**src/rtl/uart_rx_frame_ctrl.sv**
```systemverilog
// UART receive frame controller: start detection, oversampling edge counter,
// LSB-first data assembly, optional parity and stop-bit checking with strobed results.
module uart_rx_frame_ctrl #(
    parameter int DATA_WIDTH = 8
) (
    input  logic                  i_clk,
    input  logic                  i_reset,
    input  logic                  i_serial_data_in,
    input  logic [4:0]            i_prescale,
    input  logic                  i_parity_enable,
    input  logic                  i_parity_type,
    input  logic                  i_sampled_bit,
    output logic                  o_sampler_enable,
    output logic [4:0]            o_edge_count,
    output logic [DATA_WIDTH-1:0] o_data_out,
    output logic                  o_data_valid,
    output logic                  o_parity_error,
    output logic                  o_stop_error
);

    localparam int BW = $clog2(DATA_WIDTH + 1);
    localparam logic [BW-1:0] LAST_BIT = BW'(DATA_WIDTH - 1);

    // IDLE wait for low line | START confirm start bit | DATA shift bits | PARITY check | STOP check and deliver
    typedef enum logic [2:0] {
        IDLE   = 3'd0,
        START  = 3'd1,
        DATA   = 3'd2,
        PARITY = 3'd3,
        STOP   = 3'd4
    } state_t;

    state_t                  r_state;
    state_t                  w_state_nxt;
    logic [4:0]              r_edge_cnt;
    logic [4:0]              r_prescale_q;
    logic                    r_par_en_q;
    logic                    r_par_type_q;
    logic [BW-1:0]           r_bit_cnt;
    logic [DATA_WIDTH-1:0]   r_shift;
    logic [DATA_WIDTH-1:0]   r_data_out;
    logic                    r_par_bad;
    logic                    r_data_valid;
    logic                    r_parity_error;
    logic                    r_stop_error;

    logic w_bit_end;
    logic w_load_cfg;
    logic w_start_end;
    logic w_shift;
    logic w_par_chk;
    logic w_stop_end;
    logic w_par_mismatch;

    assign w_bit_end      = (r_state != IDLE) && (r_edge_cnt == (r_prescale_q - 5'd1));
    assign w_par_mismatch = i_sampled_bit != ((^r_shift) ^ r_par_type_q);

    always_ff @(posedge i_clk or posedge i_reset) begin
        if (i_reset) begin
            r_state <= IDLE;
        end else begin
            r_state <= w_state_nxt;
        end
    end

    always_comb begin
        w_state_nxt = r_state;
        w_load_cfg  = 1'b0;
        w_start_end = 1'b0;
        w_shift     = 1'b0;
        w_par_chk   = 1'b0;
        w_stop_end  = 1'b0;
        case (r_state)
            IDLE: begin
                if (!i_serial_data_in) begin
                    w_load_cfg  = 1'b1;
                    w_state_nxt = START;
                end
            end
            START: begin
                if (w_bit_end) begin
                    w_start_end = 1'b1;
                    w_state_nxt = i_sampled_bit ? IDLE : DATA;
                end
            end
            DATA: begin
                if (w_bit_end) begin
                    w_shift = 1'b1;
                    if (r_bit_cnt == LAST_BIT) begin
                        w_state_nxt = r_par_en_q ? PARITY : STOP;
                    end
                end
            end
            PARITY: begin
                if (w_bit_end) begin
                    w_par_chk   = 1'b1;
                    w_state_nxt = STOP;
                end
            end
            STOP: begin
                if (w_bit_end) begin
                    w_stop_end  = 1'b1;
                    w_state_nxt = IDLE;
                end
            end
            default: w_state_nxt = IDLE;
        endcase
    end

    always_ff @(posedge i_clk or posedge i_reset) begin
        if (i_reset) begin
            r_edge_cnt     <= 5'd0;
            r_prescale_q   <= 5'd0;
            r_par_en_q     <= 1'b0;
            r_par_type_q   <= 1'b0;
            r_bit_cnt      <= '0;
            r_shift        <= '0;
            r_data_out     <= '0;
            r_par_bad      <= 1'b0;
            r_data_valid   <= 1'b0;
            r_parity_error <= 1'b0;
            r_stop_error   <= 1'b0;
        end else begin
            r_data_valid   <= 1'b0;
            r_parity_error <= 1'b0;
            r_stop_error   <= 1'b0;

            if (r_state == IDLE || w_bit_end) begin
                r_edge_cnt <= 5'd0;
            end else begin
                r_edge_cnt <= r_edge_cnt + 5'd1;
            end

            // Frame configuration is frozen for the whole frame once the start edge is seen
            if (w_load_cfg) begin
                r_prescale_q <= i_prescale;
                r_par_en_q   <= i_parity_enable;
                r_par_type_q <= i_parity_type;
                r_par_bad    <= 1'b0;
            end

            if (w_start_end) begin
                r_bit_cnt <= '0;
            end else if (w_shift) begin
                r_bit_cnt <= r_bit_cnt + BW'(1);
            end

            if (w_shift) begin
                r_shift <= {i_sampled_bit, r_shift[DATA_WIDTH-1:1]};
            end

            if (w_par_chk && w_par_mismatch) begin
                r_par_bad      <= 1'b1;
                r_parity_error <= 1'b1;
            end

            if (w_stop_end) begin
                if (!i_sampled_bit) begin
                    r_stop_error <= 1'b1;
                end else if (!r_par_bad) begin
                    r_data_out   <= r_shift;
                    r_data_valid <= 1'b1;
                end
            end
        end
    end

    assign o_sampler_enable = (r_state != IDLE);
    assign o_edge_count     = r_edge_cnt;
    assign o_data_out       = r_data_out;
    assign o_data_valid     = r_data_valid;
    assign o_parity_error   = r_parity_error;
    assign o_stop_error     = r_stop_error;

endmodule

```
**config.mk**
```make
export PLATFORM = asap7
export DESIGN_NAME = uart_rx_frame_ctrl
export DESIGN_NICKNAME = d
export VERILOG_FILES = /design/src/rtl/uart_rx_frame_ctrl.sv
export SDC_FILE = /design/constraint.sdc
export NUM_CORES = 1
export LEC_CHECK = 0
export ABC_CLOCK_PERIOD_IN_PS = 690
export BUFFER_PORTS_ARGS = -buffer_cell BUFx2_ASAP7_75t_R
export CAP_MARGIN = 20
export CORE_ASPECT_RATIO = 1.1
export CORE_UTILIZATION = 55
export CORNER = TC
export CTS_CLUSTER_DIAMETER = 30
export CTS_CLUSTER_SIZE = 40
export DETAILED_ROUTE_END_ITERATION = 10
export PLACE_DENSITY = 0.77
export SYNTH_ARGS = -nofsm -noshare
export SYNTH_HDL_FRONTEND = slang
export SYNTH_SLANG_ARGS = --single-unit
```
**constraint.sdc**
```tcl
# times in ps, capacitances in fF
create_clock -name i_clk -period 690 [get_ports i_clk]
set_input_delay 34.5 -clock i_clk [delete_from_list [all_inputs] [get_ports i_clk]]
set_output_delay 34.5 -clock i_clk [all_outputs]
set_load 2 [all_outputs]
```
; Word level (Yosys, flattened, before mapping)
; Cells that the tools add are included.
; W data, S select, Z words.
[op_classes]
addsub = 3
n_eq_ne = 13
n_mux = 27
bitwise_logic = 2
n_reduce_logical = 10
[ops]
columns = op, count
row1 = $mux W3, 7
row2 = $mux W1, 15
row3 = $pmux W3 S5, 1
row4 = $ne A2 B2 Y1 const B, 6
row5 = $mux W4, 2
row6 = $reduce_xor A8 Y1, 1
row7 = $eq A3 B2 Y1 const B, 2
row8 = $reduce_and A6 Y1, 1
row9 = $add A5 B1 Y5 const B, 1
row10 = $eq A5 B5 Y1, 1
row11 = $mux W5, 1
row12 = $sub A5 B1 Y5 const B, 1
row13 = $add A4 B1 Y4 const B, 1
row14 = $eq A4 B3 Y1 const B, 1
row15 = $reduce_bool A2 Y1, 2
row16 = $eq A3 B1 Y1 const B, 1
row17 = $eq A3 B3 Y1 const B, 1
row18 = $logic_not A3 Y1, 1
row19 = $reduce_and A3 Y1, 1
row20 = $reduce_bool A3 Y1, 1
row21 = $logic_and A1 B1 Y1, 2
row22 = $mux W2, 1
row23 = $logic_or A1 B1 Y1, 1
row24 = $ne A1 B1 Y1, 1
row25 = 2 further kinds, 2
[word_totals]
regBits = 39
in_bits = 11
out_inout_bits = 17
elab_cells = 67

; Depth between registers and ports, before layout
; Gate-level depths: netlist of the first run.
[depth]
word_depth = 7
depth_mapped = 8
ltp_nobuf = 6

; Worst setup path before layout of the first run
; No wires, ideal clock.
[synth_timing]
path_kind = reg2reg
startpoint = register r_prescale_q[4]
endpoint = register r_par_bad
t_arrival_ps = 315.2
required_ps = 661.9
setup_slack_ps = 346.6
path_stages_with_launch = 9
n_path_buf = 2
period_less_slack_ps = 343.4
path_cell_list = DFFASRHQNx1 > XNOR2x1 > OR5x1 > OA211x2 > BUFx6f > OR2x2 > BUFx6f > OR5x1 > OAI21x1
[synth_between]
elab_chain_len = 7
[synth_rtl]
columns = item, line
row1 = "start, declared", 36  ; logic [4:0] r_prescale_q;
row2 = "start signal, assigned", 136  ; r_prescale_q <= i_prescale;
row3 = $sub A5 B1 Y5 *, 55  ; assign w_bit_end = (r_state != IDLE) && (r_edge_cnt == (r_prescale_q - 5'd1));
row4 = $eq A5 B5 Y1 *, 55
row5 = $logic_and A1 B1 Y1 *, 55
row6 = $mux W1 *, 95  ; if (w_bit_end) begin
row7 = $mux W1 *, 73  ; case (r_state)
row8 = $logic_and A1 B1 Y1 *, 152  ; if (w_par_chk && w_par_mismatch) begin
row9 = $mux W1 or $reduce_bool A2 Y1 (tied branches), -
row10 = "end signal, assigned", 119  ; r_par_bad <= 1'b0;
row11 = "end signal, assigned", 139  ; r_par_bad <= 1'b0;
row12 = "end signal, assigned", 153  ; r_par_bad <= 1'b1;
row13 = "end, declared", 42  ; logic r_par_bad;
; Mark *: on every way between the ends. The rest lies on a longest branch, timed or not.
; A chain may end at the register's enable or synchronous reset.

; Final worst setup path of the first run
; Ends and elaborated chain as after synthesis.

==> results list, run 1 <==
- FF+latch count, synth: 39
* Vias in the first global route: between 1500 and 2000
- The tool flagged a number of max-cap violations equal to 0.
- Arr. time, crit path: ~370 ps
- For the pin with the worst max-slew slack, the measured transition is approximately 140 ps.
- Summed over all layers, the global routing overflow is 0.
* Post-detailed-route DRC marker count: 0
- Total Routed Length: between 400 and 500 um
- In this run the tightest slew margin relative to its limit is roughly 55%.
* Cells after DPL: approximately 320
- Leading cell types by total area after synthesis: DFFASRHQNx1, XNOR2x2, OA21x2
- Synthesized area: approximately 30 um^2
- Clock network latency to the later pin of the worst-skew pair: 53 ps
* Sink count of the clock tree: 39
- GRT Resource Usage Total: between 7 and 8%
- Average instance area after synthesis: between 0.15 and 0.2 um^2
- In the routed layout, each cell is associated on average with a via count of around 6.
- Number of filler cells placed in the layout: roughly 310
- Max-slew violation count: 0
* Mean routed wirelength per cell: roughly 1.4 um
- Setup violations remaining at the end of the flow were counted as 0.
- Final layout net count: between 200 and 300
- Power spread over the standard cell area amounts to slightly below 10000 nW/um^2.
* Final core occ: 68.7%
- GPL Wtd Cong: 0.513
- The detail route stage leaves a number of antenna-violating nets equal to 0.
* Vertical extent of the die: 9.81 um
- The worst setup path is of the reg -> reg kind.
- Seq/Total Area, Yosys: about half
- Leakage: ~0.024 uW
- Core area: roughly 53 um^2
- In this run the deepest clock path goes through 2 buffers.
- For the final routed database, the setup TNS stands at 0 ps.
- Across the VDD grid, the largest voltage drop is 2430 uV.
- Final critical-path required period: ~340 ps
- On the final layout, the worst hold slack is 7.22 ps.
* RSZ-0062 raised after global routing: false
- Placement row count: 28
- Commonest cells post-synth: DFFASRHQNx1, INVx1, NAND2x1, OA21x2, AND2x2
* Area share of the largest cell type after synthesis: 48.5%
* Port buffer count: 27
- The first global-routing pass estimated about 800 um of wire.
- The detailed router placed about 2000 vias in this run.
- Filler-free cell count of the finished design: 330
- Initial standard-cell utilization of the core: roughly 57%
- Critical path fanouts, max: 9
- Type of the most critical hold path: in -> reg
- The number of antenna diodes in the final layout is 0.
- Pin count of the biggest net entering global routing: 40
* Total half-perimeter wirelength after legalization and detailed placement: approximately 350 um
- Run status: finished clean
- TritonCTS built the clock tree.
- Number of iterations in the first detailed-routing pass: 4
- Warnings from Yosys: 1
- Across the routed clock network, the largest skew measured is roughly 5.3 ps.
- The H-tree generated during clock tree synthesis spans 2 levels.
- Max Clock Freq: 2930 MHz
* First-iteration detailed-routing DRC count: 37
- PnR Total Power: about 350 uW
* Clock-pin slew reported for the worst setup and hold paths after clock tree synthesis: around 37 ps
- Of the cells placed in the final design, the portion with a size suffix greater than 1 is 37.6%.
- Compared with the post-synthesis result, the final layout area differs by 19.7%.
- Cell at the root of the clock tree: BUFx2
- DFFASRHQNx1 is the most common cell in the netlist.
- Counting flops with an async set or reset pin after synthesis yields a share of 100%.
- Count of cells resized by post-cts repair: 0
- STA classifies the critical path endpoint as a flip-flop.
- Predominant post-synthesis flop cell: DFFASRHQNx1
- Distinct cell type count of the synthesized netlist: 29
* Number of hold violations in the final report: 0
- After technology mapping, the gate count stands at 200.
- Critical path data required time: 723 ps
- The die covers approximately 90 um^2.
* Inserted Clock Buffers: 5
* Final period utilization: 49.5%
- The worst setup path is launched from a flip-flop.
- DFFASRHQNx1 takes more of the synthesized area than any other cell.
- The die is slightly above 9 um wide.
- In this run the count of I/O pins placed on the die edge is 28.
-- logic make-up (layout without fill, tap and decap cells) --
logic type             count (synthesis)  count (layout)  share of synthesized area (%)
AO/OA/AOI/OAI                         38              38                           14.0
XOR/XNOR                              18              18                           9.53
buffers and inverters                 33              69                           5.79
flip-flops                            39              39                           48.5
other                                  1              39                          0.144
AND/OR/NAND/NOR                       71              71                           22.0
-- area by class of cell --
cell class	count	area (um^2)	area share [%]
Timing Repair Buffer	33	2.42	6.64
Sequential cell	39	14.8	40.6
Inverter	28	1.24	3.40
Clock buffer	7	0.714	1.96
Clock inverter	1	0.0875	0.240
Tie cell	39	1.71	4.68
Multi-Input combinational cell	127	13.9	38.0
Tap cell	56	1.63	4.48
-- routing by layer --
layer,up-vias,wire length (um),GRT usage [%]
M1,762,-,-
M2,1075,176,15.7
M3,97,233,14.1
M4,16,53,3.31
M5,0,8,1.51
M6,0,0,0
M7,-,0,0
-- cell usage in the layout, fill, tap and decap left out, types with 2 or more instances in the layout --
cell / count
OR2x2: 4
AND2x2: 15
NAND3x1: 2
NAND2x1: 20
BUFx8: 2
XNOR2x2: 13
BUFx2: 37
OR3x1: 10
INVx1: 27
OAI21x1: 3
TIEHIx1: 39
OR4x1: 4
OA211x2: 3
AOI21x1: 8
AND4x1: 2
OR5x1: 4
DFFASRHQNx1: 39
OA21x2: 20
XOR2x2: 4
AND3x1: 8
-- worst max-delay path: stages (launching register included) --
cell         delay [ps]
DFFASRHQNx1          80
XNOR2x1              32
OR5x1                47
OA211x2              48
OR2x2                42
OR5x1                61
OAI21x1              12
-- report_power, final --
group / switching [uW] / internal (uW)
clock network: 21.9 / 17.8
registers: 32.4 / 94.1
logic: 75.0 / 110
total: 129 / 221
-- metrics by stage --
stage	setup slack, ps	cell area (um^2)
3_5_place_dp	350	35.3
5_1_grt	337	36.5
6_report	349	36.5
3_3_place_gp	353	35.3
4_1_cts	348	36.5
2_1_floorplan	347	32.1
-- flip-flops by register name, indices dropped and copies added, names as in the netlist --
name	flops
r_par_type_q	1
o_stop_error	1
r_par_en_q	1
r_par_bad	1
r_prescale_q	5
o_data_valid	1
o_data_out	8
r_shift	8
o_edge_count	5
r_bit_cnt	4
r_state	3
o_parity_error	1
-- worst paths after layout --
| path | depth (start not counted) | slack [ps] | end | start |
|---|---|---|---|---|
| worst max register to register | 6 | 349 | r_par_bad | r_prescale_q[4] |
| worst min register to register | 1 | 58 | r_par_bad | r_par_bad |
| min in group asynchronous | 3 | 14 | o_data_out[6] | i_reset |
| max in group asynchronous | 3 | 644 | r_par_bad | i_reset |
| worst min-delay path | 2 | 7 | r_shift[7] | i_sampled_bit |
| worst max-delay path | 6 | 349 | r_par_bad | r_prescale_q[4] |
-- repair_timing --
| action | CTS | global route |
|---|---|---|
| endpoints found under the setup margin | 0 | 0 |
| hold buffers | 5 | 0 |
| endpoints found under the hold margin | 5 | 0 |
| setup buffers | 0 | 0 |
No activity file was read; power rests on OpenSTA's default activity.
==> inputs of run 2 (changes only) <==
--- a/config.mk
+++ b/config.mk
@@ -5,7 +5,7 @@
 export SDC_FILE = /design/constraint.sdc
 export NUM_CORES = 1
 export LEC_CHECK = 0
-export ABC_CLOCK_PERIOD_IN_PS = 690
+export ABC_CLOCK_PERIOD_IN_PS = 360
 export BUFFER_PORTS_ARGS = -buffer_cell BUFx2_ASAP7_75t_R
 export CAP_MARGIN = 20
 export CORE_ASPECT_RATIO = 1.1
==> constraint.sdc (replaced) <==
# times in ps, capacitances in fF
create_clock -name i_clk -period 360 [get_ports i_clk]
set_input_delay 18 -clock i_clk [delete_from_list [all_inputs] [get_ports i_clk]]
set_output_delay 18 -clock i_clk [all_outputs]
set_load 2 [all_outputs]
==> run 2 against run 1 <==
  * Critical path depth unchanged
  * Sequential share of layout area decreased by 1.0 points
  * Clock-buffer cell count decreased by 1
  * Largest power group unchanged
==> results list, run 2 (synthesized netlist as in run 1, its figures left out) <==
- Number of filler cells placed in the layout: 300 (-4.2%)
- Final layout net count: 299 (+5.3%)
- STA classifies the critical path startpoint as a flip-flop.
* Max-cap violations: 0 (unchanged)
* Pwr/cell area: 17800 nW/um^2 (+85%)
- Number of endpoints failing setup at the final stage: 0 (unchanged)
- The total vias in the final route was 2012 (+3.2%).
* Cell at the root of the clock tree: BUFx2
- Count of cells resized by post-cts repair: 0 (unchanged)
- The buffer depth of the longest clock path came to 2 (unchanged).
* RSZ-0062 raised after global routing: false
* Worst supply voltage drop on vdd: 4170 uV (+72%)
- Mean routed wirelength per cell: 1.43 um (about the same)
- The sum of net half-perimeters after detailed placement came to 364 um (+2.7%).
* Number of hold violations in the final report: 0 (unchanged)
- The multi-input gate area in the final layout came to 13.9 um^2 (unchanged).
* Run status: finished clean
- First-iteration detailed-routing DRC count: 37 (unchanged)
- Sink count of the clock tree: 39 (unchanged)
- Worst slack at placement: 33.6 ps (-316 ps)
- Total number of H-tree levels: 2 (unchanged)
* Placement row count: 28 (unchanged)
* Count of cells along the worst register-to-register path: 6 (unchanged)
* CTS tree: built
- Clock-pin slew reported for the worst setup and hold paths after clock tree synthesis: 37 ps (about the same)
- The total I/O pin count was 28 (unchanged).
- Final period utilization: 91.4% (+42 points)
* Max-slew violation count: 0 (unchanged)
* Crit path setup slack, layout: 31.1 ps (-318 ps)
* Worst slew slack as a fraction of its limit: 69.6% (+14 points)
- Total inserted antenna cells: 0 (unchanged)
- Critical path data required time: 399 ps (-324 ps)
* Leakage: 0.0253 uW (+5.1%)
* Capture instance of the worst register-to-register path: r_bit_cnt[2]
* Final core occ: 70.5% (+1.8 points)
* Internal reg-to-reg setup slack: 31 ps (-318 ps)
* Global-route wire length before repair: 820 um (+2.1%)
* Number of iterations in the first detailed-routing pass: 3 (-1)
- STA classifies the critical path endpoint as a flip-flop.
- The fmax came to 3040 MHz (+3.8%).
- The die boundary width came to 9.10 um (unchanged).
- Arr. time, crit path: 368 ps (-7 ps)
- The placeable core region was 53.1 um^2 (unchanged).
- M2 wire length: 168 um (-4.5%)
- The hold buffer count at CTS was 15 (+10).
* Overflow left after global routing: 0 (unchanged)
* Final-layout setup total negative slack: 0 ps (unchanged)
- The starting density of the core was 57.4% (unchanged).
- Worst slew pin tran: 97.4 ps (-46.2 ps)
- Leaving out fill and tap cells, the most frequent cell in the layout is BUFx2.
* Number of routed nets with antenna violations: 0 (unchanged)
- Die Footprint: 89.2 um^2 (unchanged)
* Routed length on M4: 44 um (-17%)
* Total Routed Length: 492 um (+4.5%)
* Clock network latency to the later pin of the worst-skew pair: 54 ps (about the same)
- The worst hold-check slack came to 2.27 ps (-4.94 ps).
- Final critical-path required period: 329 ps (-12.5 ps)
- M3 wirelength from detailed routing: 265 um (+14%)
- Critical register-to-register path startpoint: o_edge_count[4]
* Number of setup buffers added after CTS: 0 (unchanged)
- Type of the most critical hold path: in -> async
- The critical path in this run is classified as reg -> reg.
- Vias in the first global route: 1803 (-2.1%)
- Area growth syn-to-layout: 22.8%
- The die extent in y came to 9.81 um (unchanged).
- The DRC violations left was 0 (unchanged).
- The aggregate global-route resource usage is 7.38% (+0.32 points).
* Fraction of layout cells with a size suffix above 1: 40.8% (+3.2 points)
* Critical path fanouts, max: 7 (-2)
- The pin count of the biggest net entering global routing is 33 (-18%).
- Clk_skew: 5.37 ps (+0.0278 ps)
- GPL Wtd Cong: 0.541 (+5.3%)
* Inserted Clock Buffers: 5 (unchanged)
- Port buffer count: 27 (unchanged)
- Highest-count cells in the layout ignoring fill and taps: BUFx2, DFFASRHQNx1, TIEHIx1
- The via density per instance was 5.83 (-1.3%).
* Sequential cell area in the final layout: 14.8 um^2 (unchanged)
==> run 2: changes by cell type in the layout (fill, tap and decap cells not counted), sizes merged <==
cell  change
BUF      +14
INV       +1
==> run 2: how the worst max path moves through the flow <==
stage,start,to,slack (ps),cells after the start
4_1_cts,o_edge_count[4],r_bit_cnt[2],31,6
2_1_floorplan,r_prescale_q[4],r_par_bad,17,8
3_5_place_dp,r_prescale_q[4],r_par_bad,34,6
3_3_place_gp,r_prescale_q[4],r_par_bad,35,6
5_1_grt,r_prescale_q[1],r_shift[1],24,8
6_report,o_edge_count[4],r_bit_cnt[2],31,6
==> run 2: metrics by stage <==
step                      instances  total power (uW)  area [um^2]
after CTS                       345               668         37.4
after global placement          322               603         35.7
after detailed placement        322               606         35.7
after global routing            345               691         37.4
after floorplan                 238               561         32.1
final                           345               665         37.4
==> run 2: worst max-delay path: stages, from the launching register on <==
cell         delay (ps)
DFFASRHQNx1          79
XNOR2x1              32
OR5x1                47
OA211x2              48
OR4x1                50
XOR2x2               39
AND2x2               19
==> run 2: cell type report <==
| type | count | share of cell area, % |
|---|---|---|
| flip-flops and latches | 39 | 39.5 |
| multi-input cells | 127 | 37.1 |
| repair buffers | 48 | 9.59 |
| tie cells | 39 | 4.56 |
| well taps | 56 | 4.37 |
| inverters | 28 | 3.31 |
| clock buffers | 6 | 1.17 |
| clock inverters | 2 | 0.390 |
==> run 2: routing by layer <==
layer | GRT usage, % | part of all wire [%]
M7 | 0 | 0
M6 | 0 | 0
M5 | 2.37 | 2.8
M4 | 3.22 | 8.9
M3 | 15.5 | 54
M2 | 14.9 | 34
==> run 2: power by group <==
| group | total (uW) | switching (uW) | leakage [uW] | internal (uW) |
|---|---|---|---|---|
| logic | 362 | 146 | 0.0184 | 216 |
| clock network | 61.3 | 42.1 | 0.000563 | 19.2 |
| registers | 242 | 61.5 | 0.00636 | 180 |
==> inputs of run 3 (changes only) <==
--- a/config.mk
+++ b/config.mk
@@ -9,12 +9,12 @@
 export BUFFER_PORTS_ARGS = -buffer_cell BUFx2_ASAP7_75t_R
 export CAP_MARGIN = 20
 export CORE_ASPECT_RATIO = 1.1
-export CORE_UTILIZATION = 55
+export CORE_UTILIZATION = 45
 export CORNER = TC
 export CTS_CLUSTER_DIAMETER = 30
 export CTS_CLUSTER_SIZE = 40
 export DETAILED_ROUTE_END_ITERATION = 10
-export PLACE_DENSITY = 0.77
+export PLACE_DENSITY = 0.66
 export SYNTH_ARGS = -nofsm -noshare
 export SYNTH_HDL_FRONTEND = slang
 export SYNTH_SLANG_ARGS = --single-unit
==> run 3 against run 2 <==
  * Non-clock buffer count down 1
  * Clock power up 17%
  * Largest power group unchanged
  * Final cell count up 1.4%
  * Register-to-register slack worse by 3 ps
  * Global-route usage down 1.2 points
  * Highest routed layer unchanged
  * Fmax down 0.83%
  * Final area up 0.62%
  * Worst setup slack worse by 2.7 ps
  * First-iteration DRC count down 19%
==> results list, run 3 (synthesized netlist as in run 1, its figures left out) <==
- Fraction of layout cells with a size suffix above 1: 40.6% (-0.21 points)
* Vias in the first global route: 1885 (+4.5%)
- Worst slew slack as a fraction of its limit: 48.6% (-21 points)
- The register cell area after layout came to 14.8 um^2 (unchanged).
* Number of endpoints failing setup at the final stage: 0 (unchanged)
- The required time reported for the critical path endpoint is 398 ps (about the same).
- Clock tree synthesis selected as its root buffer the cell BUFx2.
- Leaving out fill and tap cells, the most frequent cell in the layout is BUFx2.
- Per-cell via count in the routed design: 5.74 (-1.5%)
* RSZ-0062 raised after global routing: false
- The sum of net half-perimeters after detailed placement came to 381 um (+4.7%).
* Max-slew violation count: 0 (unchanged)
- Clock-pin slew reported for the worst setup and hold paths after clock tree synthesis: 35 ps (-2 ps)
- Final critical-path required period: 332 ps (+2.74 ps)
- Post-detailed-route DRC marker count: 0 (unchanged)
* Initial standard-cell utilization of the core: 46.8% (-11 points)
- The flow ran to the end, and the final reports show no timing, DRC or antenna violations.
* Number of filler cells placed in the layout: 370 (+23%)
* Share of total power in sequential cells: 35.9% (-0.5 points)
- Final period utilization: 92.1% (+0.76 points)
- The remaining antenna violation count after routing came to 0 (unchanged).
- The overall power after layout came to 676 uW (+1.7%).
* Inserted Clock Buffers: 5 (unchanged)
- The clock latency on the worst-skew pair was 54 ps (about the same).
* Total inserted antenna cells: 0 (unchanged)
- The worst hold path terminates at r_prescale_q[3].
* Clk_skew: 5.86 ps (+0.493 ps)
* Internal reg-to-reg setup slack: 28 ps (-3 ps)
- The worst hold path was traced through 3 stages.
- Largest buffer count on any clock path: 2 (unchanged)
- The wire length of the first global-routing pass was 830 um (+1.2%).
- Via count: 2010 (-0.099%)
- The switching fraction of total power came to 36.9% (-0.69 points).
* Final layout net count: 298 (-0.33%)
* Die Footprint: 105 um^2 (+17%)
* Critical path startpoint category: flip-flop
* Total number of H-tree levels: 2 (unchanged)
* Count of cells resized by post-cts repair: 0 (unchanged)
- The internal power component was 427 uW (+2.9%).
- The die boundary width is 9.84 um (+8.2%).
- The total wire length after detailed routing came to 504 um (+2.4%).
- Area growth syn-to-layout: 23.6%
- Core area: 65.1 um^2 (+23%)
- Critical register-to-register path startpoint: r_prescale_q[4]
- The total congestion overflow after global routing was 0 (unchanged).
- The pin count of the biggest net entering global routing came to 21 (-36%).
* Combinational power share: 53.5% (-0.9 points)
- The critical path in this run is classified as reg -> reg.
- Clk pwr share: 10.6% (+1.4 points)
- The multi-input gate area in the final layout was 13.9 um^2 (unchanged).
- TritonCTS built the clock tree.
- Port buffer count: 27 (unchanged)
* Max Clock Freq: 3020 MHz (-0.83%)
- The aggregate global-route resource usage was 6.22% (-1.2 points).
- The average wire per standard cell was 1.44 um (+0.98%).
- The worst vdd rail ir drop is 3890 uV (-6.7%).
* Final-layout setup total negative slack: 0 ps (unchanged)
- Critical path endpoint category: flip-flop
* Startpoint of the tightest hold check path: i_serial_data_in
- First-iteration detailed-routing DRC count: 30 (-19%)
- I/O Pins: 28 (unchanged)
- Max-cap violations: 0 (unchanged)
- Sink count of the clock tree: 39 (unchanged)
* Number of iterations in the first detailed-routing pass: 2 (-1)
- In this run the critical register-to-register path is captured at r_bit_cnt[2].
* Switching power total: 249 uW (-0.13%)
- Critical path fanouts, max: 7 (unchanged)
- The pin slew with the least headroom to its limit came to 165 ps (+67.1 ps).
- Arr. time, crit path: 370 ps (+2 ps)
- Leakage: 0.0255 uW (+0.61%)
- The library cells used most frequently in the layout, excluding fill and tap cells, are BUFx2, DFFASRHQNx1, TIEHIx1.
- The power per standard cell area was 18000 nW/um^2 (+1.1%).
* Number of hold violations in the final report: 0 (unchanged)
- Placement row count: 31 (+11%)
- The worst hold path belongs to the class in -> reg.
- The final weighted congestion in routability-driven placement came to 0.526 (-2.7%).
- Vertical extent of the die: 10.6 um (+8.4%)
- Count of cells along the worst register-to-register path: 6 (unchanged)
-- run 3: cell types whose count changed in the layout (fill, tap and decap cells not counted), sizes merged --
cell and delta:
BUF +1, INV -2
-- run 3: worst max-delay path by stage --
| stage | start | end | cells past startpoint |
|---|---|---|---|
| after CTS | r_prescale_q[4] | r_bit_cnt[2] | 6 |
| after floorplan | r_prescale_q[4] | r_par_bad | 8 |
| final | r_prescale_q[4] | r_bit_cnt[2] | 6 |
| after global routing | r_prescale_q[4] | r_bit_cnt[2] | 6 |
| after detailed placement | r_prescale_q[4] | r_par_bad | 6 |
| after global placement | r_prescale_q[4] | r_par_bad | 6 |
-- run 3: worst max-delay path: stages (launching register included) --
cell and delay [ps]:
DFFASRHQNx1 80, XNOR2x1 32, OR5x1 47, OA211x2 48
OR4x1 50, XOR2x2 39, AND2x2 19
-- run 3: power by group through the flow --
stage | clock network (uW) | registers, uW | logic (uW)
after floorplan | 0 | 238 | 323
after global placement | 0 | 247 | 358
after detailed placement | 0 | 246 | 361
after CTS | 72.5 | 243 | 363
after global routing | 76.6 | 247 | 378
final | 71.5 | 243 | 362
-- run 3: layout make-up --
type | count | area share [%]
tie cells | 39 | 4.53
well taps | 62 | 4.80
repair buffers | 47 | 9.34
clock buffers | 8 | 1.90
multi-input cells | 127 | 36.8
flip-flops and latches | 39 | 39.3
inverters | 28 | 3.29
-- run 3: repair_timing --
item	CTS	global route
setup buffers	0	0
hold buffers	12	2
setup endpoints to repair	0	0
endpoints found under the hold margin	9	3
-- run 3: layer usage --
layer | routed length (um) | GRT usage (%) | up-vias
M4 | 43 | 2.39 | 14
M6 | 0 | 0 | 0
M3 | 257 | 13.5 | 85
M2 | 190 | 12.4 | 1122
M5 | 13 | 1.92 | 0
M7 | 0 | 0 | -
M1 | - | - | 789
-- run 3: metrics by stage --
step                cells  hold WS [ps]  utilization (%)  area [um^2]  worst slack (ps)
floorplan             238          28.4                -         32.1              16.6
global placement      328          45.2             55.2         35.9              35.1
detailed placement    328          45.3             55.2         35.9              31.4
CTS                   348        0.0103             57.6         37.5              28.1
global route          350          4.12             57.8         37.6              20.9
finish                350          7.18             57.8         37.6              28.4
